### config.mk
export PLATFORM = asap7
export DESIGN_NAME = muldiv_iter
export DESIGN_NICKNAME = d
export VERILOG_FILES = /design/src/rtl/muldiv_iter.sv
export SDC_FILE = /design/constraint.sdc
export NUM_CORES = 2
export LEC_CHECK = 0
export CORE_MARGIN = 1.5
export CORE_UTILIZATION = 40
export CORNER = WC
export CTS_CLUSTER_DIAMETER = 8
export DETAILED_ROUTE_END_ITERATION = 6
export DONT_BUFFER_PORTS = 1
export HOLD_SLACK_MARGIN = 6.0
export PLACE_DENSITY = 0.57
export SLEW_MARGIN = 25
export SYNTH_ARGS = -nofsm -noshare
export SYNTH_HDL_FRONTEND = slang
export SYNTH_SLANG_ARGS = --single-unit
### constraint.sdc
# times in ps, capacitances in fF
create_clock -name clk -period 3520 [get_ports clk]
set_clock_uncertainty 15 [all_clocks]
set_input_delay 176 -clock clk [delete_from_list [all_inputs] [get_ports clk]]
set_output_delay 176 -clock clk [all_outputs]
set_load 2 [all_outputs]
### src/rtl/muldiv_iter.sv
// Iterative multiply/divide unit owning the architectural HI/LO pair.
// Multiplies retire MUL_STEP multiplier bits per cycle by shift-and-add on
// magnitudes. Divides use restoring division at one quotient bit per cycle.
// A single FIX cycle then applies signs and accumulation and writes HI/LO.
//
// Handshake: an op is accepted on a rising edge where start=1, busy=0 and
// cancel=0. While busy, start is ignored (no queueing). cancel=1 while busy
// drops the op, including on the FIX cycle. done pulses for exactly one cycle
// after HI/LO have been written by a multi-cycle op.
module muldiv_iter #(
  parameter int WIDTH    = 32,
  parameter int MUL_STEP = 2
) (
  input  logic             clk,
  input  logic             rst,
  input  logic             start,
  input  logic [3:0]       op,
  input  logic [WIDTH-1:0] A,
  input  logic [WIDTH-1:0] B,
  input  logic             cancel,
  output logic [WIDTH-1:0] hi,
  output logic [WIDTH-1:0] lo,
  output logic             busy,
  output logic             done
);

  localparam int MUL_ITERS = WIDTH / MUL_STEP;
  localparam int CW        = $clog2(WIDTH + 1);
  localparam logic [CW-1:0] MUL_COUNT = CW'(MUL_ITERS);
  localparam logic [CW-1:0] DIV_COUNT = CW'(WIDTH);
  localparam logic [CW-1:0] ONE       = CW'(1);

  localparam logic [3:0] OP_MULT  = 4'd1;
  localparam logic [3:0] OP_MULTU = 4'd2;
  localparam logic [3:0] OP_DIV   = 4'd3;
  localparam logic [3:0] OP_DIVU  = 4'd4;
  localparam logic [3:0] OP_MADD  = 4'd5;
  localparam logic [3:0] OP_MADDU = 4'd6;
  localparam logic [3:0] OP_MSUB  = 4'd7;
  localparam logic [3:0] OP_MSUBU = 4'd8;
  localparam logic [3:0] OP_MTHI  = 4'd9;
  localparam logic [3:0] OP_MTLO  = 4'd10;

  localparam logic [1:0] ACC_NONE = 2'd0;
  localparam logic [1:0] ACC_ADD  = 2'd1;
  localparam logic [1:0] ACC_SUB  = 2'd2;

  typedef enum logic [1:0] {IDLE, MUL, DIV, FIX} stateT;

  stateT state, nextState;

  logic [CW-1:0]      cnt;
  logic [2*WIDTH-1:0] mcand, prod, acc;
  logic [WIDTH-1:0]   mplier, rem, quo, dvsr, aSave;
  logic [1:0]         accMode;
  logic               negRes, negRem, divZero, isDivRun;

  logic               isMulOp, isDivOp, isSignedOp, accept;
  logic [1:0]         accModeIn;
  logic [WIDTH-1:0]   absA, absB;
  logic [2*WIDTH-1:0] mulSum, prodSigned, mulResult;
  logic [WIDTH:0]     divShift;
  logic [WIDTH-1:0]   divDiff, remNext, quoNext, divHi, divLo;
  logic               divGeq;

  assign busy   = (state != IDLE);
  assign accept = start && !busy && !cancel;

  // Decode the op into class, signedness and accumulate mode.
  always_comb begin
    isMulOp    = 1'b0;
    isDivOp    = 1'b0;
    isSignedOp = 1'b0;
    accModeIn  = ACC_NONE;
    case (op)
      OP_MULT:  begin isMulOp = 1'b1; isSignedOp = 1'b1; end
      OP_MULTU: begin isMulOp = 1'b1; end
      OP_DIV:   begin isDivOp = 1'b1; isSignedOp = 1'b1; end
      OP_DIVU:  begin isDivOp = 1'b1; end
      OP_MADD:  begin isMulOp = 1'b1; isSignedOp = 1'b1; accModeIn = ACC_ADD; end
      OP_MADDU: begin isMulOp = 1'b1; accModeIn = ACC_ADD; end
      OP_MSUB:  begin isMulOp = 1'b1; isSignedOp = 1'b1; accModeIn = ACC_SUB; end
      OP_MSUBU: begin isMulOp = 1'b1; accModeIn = ACC_SUB; end
      default:  begin end
    endcase
    // The most negative value maps to 2^(WIDTH-1), which still fits unsigned.
    absA = (isSignedOp && A[WIDTH-1]) ? -A : A;
    absB = (isSignedOp && B[WIDTH-1]) ? -B : B;
  end

  // State register.
  always_ff @(posedge clk or posedge rst) begin
    if (rst) state <= IDLE;
    else     state <= nextState;
  end

  // Next state: run the iteration count, one FIX cycle, cancel wins always.
  always_comb begin
    nextState = state;
    case (state)
      IDLE: begin
        if (accept && isMulOp)      nextState = MUL;
        else if (accept && isDivOp) nextState = DIV;
      end
      MUL:     if (cnt == ONE) nextState = FIX;
      DIV:     if (cnt == ONE) nextState = FIX;
      FIX:     nextState = IDLE;
      default: nextState = IDLE;
    endcase
    if (cancel && busy) nextState = IDLE;
  end

  // One multiply step: add MUL_STEP shifted partial products.
  always_comb begin
    mulSum = prod;
    for (int i = 0; i < MUL_STEP; i++) begin
      if (mplier[i]) mulSum = mulSum + (mcand << i);
    end
  end

  // One restoring-division step on magnitudes.
  always_comb begin
    divShift = {rem, quo[WIDTH-1]};
    divGeq   = (divShift >= {1'b0, dvsr});
    // When the subtraction is kept the true difference is below dvsr,
    // so the low WIDTH bits are exact.
    divDiff  = divShift[WIDTH-1:0] - dvsr;
    remNext  = divGeq ? divDiff : divShift[WIDTH-1:0];
    quoNext  = {quo[WIDTH-2:0], divGeq};
  end

  // FIX-cycle result: apply signs, accumulation and the divide-by-zero rule.
  // Most-negative / -1 needs no special case: |q| = 2^(WIDTH-1) with positive
  // sign already reads back as A, and the remainder is 0.
  always_comb begin
    prodSigned = negRes ? -prod : prod;
    case (accMode)
      ACC_ADD: mulResult = acc + prodSigned;
      ACC_SUB: mulResult = acc - prodSigned;
      default: mulResult = prodSigned;
    endcase
    if (divZero) begin
      divHi = aSave;
      divLo = '1;
    end else begin
      divHi = negRem ? -rem : rem;
      divLo = negRes ? -quo : quo;
    end
  end

  // Datapath: latch operands on accept, iterate, write HI/LO on FIX exit.
  always_ff @(posedge clk or posedge rst) begin
    if (rst) begin
      hi       <= '0;
      lo       <= '0;
      done     <= 1'b0;
      cnt      <= '0;
      mcand    <= '0;
      mplier   <= '0;
      prod     <= '0;
      acc      <= '0;
      rem      <= '0;
      quo      <= '0;
      dvsr     <= '0;
      aSave    <= '0;
      accMode  <= ACC_NONE;
      negRes   <= 1'b0;
      negRem   <= 1'b0;
      divZero  <= 1'b0;
      isDivRun <= 1'b0;
    end else begin
      done <= (state == FIX) && !cancel;
      if (accept) begin
        if (op == OP_MTHI) hi <= A;
        if (op == OP_MTLO) lo <= A;
        if (isMulOp) begin
          mcand    <= {{WIDTH{1'b0}}, absA};
          mplier   <= absB;
          prod     <= '0;
          acc      <= {hi, lo};
          accMode  <= accModeIn;
          negRes   <= isSignedOp && (A[WIDTH-1] ^ B[WIDTH-1]);
          isDivRun <= 1'b0;
          cnt      <= MUL_COUNT;
        end
        if (isDivOp) begin
          rem      <= '0;
          quo      <= absA;
          dvsr     <= absB;
          aSave    <= A;
          negRes   <= isSignedOp && (A[WIDTH-1] ^ B[WIDTH-1]);
          negRem   <= isSignedOp && A[WIDTH-1];
          divZero  <= (B == '0);
          isDivRun <= 1'b1;
          cnt      <= DIV_COUNT;
        end
      end else if (busy && cancel) begin
        cnt <= '0;
      end else begin
        case (state)
          MUL: begin
            prod   <= mulSum;
            mcand  <= mcand << MUL_STEP;
            mplier <= mplier >> MUL_STEP;
            cnt    <= cnt - ONE;
          end
          DIV: begin
            rem <= remNext;
            quo <= quoNext;
            cnt <= cnt - ONE;
          end
          FIX: begin
            if (isDivRun) begin
              hi <= divHi;
              lo <= divLo;
            end else begin
              {hi, lo} <= mulResult;
            end
          end
          default: begin end
        endcase
      end
    end
  end

endmodule

==> run summary <==
Counting stages on the worst path, the most repeated cell is AO21x1_ASAP7_75t_R. Buffers placed on the I/O ports in this run total 0. The number of vias per cell was 9.07. The run gives 0.424 as the share of the core filled with cells. The number of buffer and inverter instances along the worst setup path is 1, and the H-tree depth is 2. The core box area is 1830 um2, and the antenna diode instance count is 0. The count of distinct cell types in the synthesized netlist was 44; the total power divided by cell area was 1990 nW/um2. The worst path in the final design needs a cycle of 1410 ps, including I/O delays and setup. The logs give 0.123 for the combined global-route utilization of all metal layers and 2100 um2 for the area of the die.

The longest clock path from root to sink contains 3 buffers. Along the worst path, the maximum fanout reaches 13. In this run the core area contains 158 standard-cell rows.

The first global-routing pass estimated 31,800 um of wire. The tools report the headroom to the max-slew limit as 0.256. For this run, the top clock speed supported by timing is 709 MHz. The logs give 5,869 for the cell count after synthesis and 0.222 for the register area share after synthesis. Setup repair after global routing left no endpoint under its margin. After detailed placement, the total cell area comes to 738 um2.

CTS sink count: 431. The largest registers in the layout are acc: 64 flops, mcand: 64 flops, prod: 64 flops. The class of the tightest hold or removal check is in2async. The transition at the pin with the smallest max-transition slack is 238 ps, and the total count of hold-check failures in the final report is 0. The delay contributed by the slowest stage of the critical path was 147 ps. In this run the clock root is driven by a BUFx16f_ASAP7_75t_R. Setup violations remaining at the end of the flow were counted as 0. Start-to-end type of the worst setup path: reg2reg. After global routing the overflow that remains totals 0.

The worst setup path is launched from a flip-flop. The most used flip-flop cell after synthesis is DFFASRHQNx1_ASAP7_75t_R. The initial cell density of the core was 0.402; the overall routed net length was 22,600 um. The Yosys warning count came out at 1.

The later pin in the worst-skew pair is clocked with a latency of 134 ps. The share of layout cells above drive strength 1 came out at 0.394. The tools report the final-layout setup total negative slack as 0 ps. The maximum number of pins on one net before global-route repair was 89. Summed over all nets, wire length on M3 after detailed routing comes to 10,900 um. The layout overhead on the synthesized area works out to 5.39%. The xor/xnor share of the synthesized area is 0.152, and the required time of the critical path is 3587 ps.

For this run, the detailed router's first-pass iteration total came to 6. After synthesis the cells add up to 735 um2. The run gives 138 as the number of placed I/O pins. Die height: 45.9 um. The gate family responsible for the most delay along the worst path was compound AO/OA/AOI/OAI gates.

The count of routing violations after the opening detailed-route iteration was 1,387. After synthesis, the largest family of logic cells by area is compound AO/OA/AOI/OAI gates. The wire-length estimate of the detail-placed layout is 17,600 um. TritonCTS built the clock tree. From left edge to right edge, the die measures 45.9 um. The tools report the routed length on M2 as 8330 um.

Hold timing on the final database bottoms out at a slack of 21.5 ps. The post-CTS resize count was 0. The reg-to-reg setup timing slack is 2110 ps, and the total chip power is 0.00154 W. The tools report the peak supply drop as 0.854 mV.

The post-synthesis share of cell area spent on and, or, nand and nor gates is 0.242. The flow ran to the end, and the final reports show no timing, DRC or antenna violations. At the end of routability-driven placement, the weighted congestion stood at 0.620. After detailed routing, the M4 layer carries 2720 um of wire. The signal on the critical path passes through INVx1 > FAx1 > XOR2x2 > AND2x2 > XNOR2x2 > FAx1 > AND3x1 > OA21x2 > OR5x1 > AO21x1 > AO21x1 > AO211x2 > AO21x1 > AND4x1 > AO21x1 > OA21x2 > OA21x2 > OA211x2 > OR5x1 > OA211x2 > XNOR2x2 > AND2x2 > XNOR2x2 > OAI22x1.

The average instance in the mapped netlist occupies 0.125 um2. Number of max-cap violations: 0. The worst path arrival time is 1478 ps, and the cell leakage power is 8520 nW. The proportion of synthesized flip-flops having asynchronous set or reset is 1.00. After clock tree synthesis, the clock-pin slew on the worst setup and hold paths is 19 ps. STA classifies the critical path endpoint as a flip-flop. The portion of the clock cycle consumed by the worst path in the final layout works out to 0.401. The count of pins over their slew limit came out at 0. Dividing the detail-routed wire length by the instance count gives 3.52 um. Detailed routing inserted a total of 58,227 vias. In this run, CTS created clock tree buffers numbering 51. In this run, synthesis produced a sequential element count of 431.

The post-layout instance area was 775 um2. The number of remaining DRC errors came out at 0. The fraction of the mapped netlist area in compound gates came out at 0.282.

Final-stage net count: 6,058. Slowest library cell on the worst path: DFFASRHQNx1_ASAP7_75t_R. The residual antenna-violating net count after detailed routing is 0. The post-synthesis share of cell area spent on full adders, half adders and majority gates was 0.0311; the number of global-route vias before repair was 48,602.
-- what timing repair did --
| action | 4_1_cts | 5_1_grt |
|---|---|---|
| endpoints found under the hold margin | 1 | 0 |
| hold buffers | 1 | 0 |
| setup buffers | 0 | 0 |
-- through the flow --
step | setup slack [ps] | std cells
2_1_floorplan | 1215 | 6299
3_3_place_gp | 2143 | 6297
3_5_place_dp | 2135 | 6303
4_1_cts | 2123 | 6398
5_1_grt | 2077 | 6417
6_report | 2110 | 6417
-- routing by layer --
metal / vias to the layer above / global-route usage / part of all wire
M1: 20545 / - / -
M2: 33628 / 0.285 / 0.37
M3: 3722 / 0.247 / 0.48
M4: 318 / 0.0423 / 0.12
M5: 14 / 0.0225 / 0.027
M6: 0 / 0.00113 / 0.0011
M7: - / 0 / 0
-- area by class of cell --
type / count / area, um2
multi-input combinational: 4570 / 519
timing repair buffer: 109 / 13.6
tap: 396 / 11.5
clock inverter: 37 / 7.81
sequential: 431 / 163
inverter: 386 / 17.0
fill: 9338 / 1050
tie: 431 / 18.9
clock buffer: 57 / 23.0
-- synth_stat cells (all sizes together), types with 94 or more instances --
library cell  count  area [um2]
XOR2            145        23.3
BUF             481        35.4
OR4             113        11.5
MAJ             165        21.7
OA21            453        46.2
OA211           166        19.4
AOI21           127        14.8
NAND2           393        34.4
OR2             243        21.3
XNOR2           550        88.2
AND4            106        10.8
OAI21           157        18.3
DFFASRHQN       431         163
OAI22            94        13.7
NOR2            148        12.9
AND2            321        28.1
AO21            427        37.4
OR3             276        24.1
INV             386        16.9
AND3            193        16.9
-- final timing paths --
check	start	to	cells past startpoint
max	prod[1]	prod[61]	24
max reg2reg	prod[1]	prod[61]	24
min in group clk	A[7]	lo[7]	2
min reg2reg	lo[25]	lo[25]	1
max in group asynchronous	rst	mcand[5]	6
min	rst	hi[20]	1
-- worst register-to-register path, stage by stage (launching register included) --
cell and delay, ps:
DFFASRHQNx1_ASAP7_75t_R 147, INVx1_ASAP7_75t_R 73, FAx1_ASAP7_75t_R 73, XOR2x2_ASAP7_75t_R 53, AND2x2_ASAP7_75t_R 31, XNOR2x2_ASAP7_75t_R 54, FAx1_ASAP7_75t_R 71, AND3x1_ASAP7_75t_R 49
OA21x2_ASAP7_75t_R 36, OR5x1_ASAP7_75t_R 65, AO21x1_ASAP7_75t_R 44, AO21x1_ASAP7_75t_R 42, AO211x2_ASAP7_75t_R 43, AO21x1_ASAP7_75t_R 34, AND4x1_ASAP7_75t_R 41, AO21x1_ASAP7_75t_R 50
OA21x2_ASAP7_75t_R 48, OA21x2_ASAP7_75t_R 45, OA211x2_ASAP7_75t_R 73, OR5x1_ASAP7_75t_R 72, OA211x2_ASAP7_75t_R 56, XNOR2x2_ASAP7_75t_R 44, AND2x2_ASAP7_75t_R 30, XNOR2x2_ASAP7_75t_R 55
OAI22x1_ASAP7_75t_R 20
-- logic make-up after synthesis --
logic type | count (synthesis)
buffers and inverters | 867
adder cells (fa/ha/maj) | 171
AND/OR/NAND/NOR | 1924
AO/OA/AOI/OAI | 1780
flip-flops | 431
XOR/XNOR | 695
other | 1
-- cell usage in the layout, fill, tap and decap left out, drive strengths merged, types with 127 or more instances in the layout --
cell type,netlist,final
OR2,243,243
AND3,193,193
XNOR2,550,550
OAI21,157,157
AO21,427,427
NOR2,148,148
XOR2,145,145
MAJ,165,165
INV,386,407
OA211,166,166
OA21,453,453
AOI21,127,127
BUF,481,166
AND2,321,321
DFFASRHQN,431,431
TIEHI,1,431
NAND2,393,393
OR3,276,276
-- report_power, final --
part	switching, W	total [W]	internal (W)
Sequential	0.0000836	0.000259	0.000175
Clock	0.0000650	0.000189	0.000124
Combinational	0.000509	0.00109	0.000577
Total	0.000658	0.00154	0.000875
Note: power is estimated with default switching activity, not from simulation.
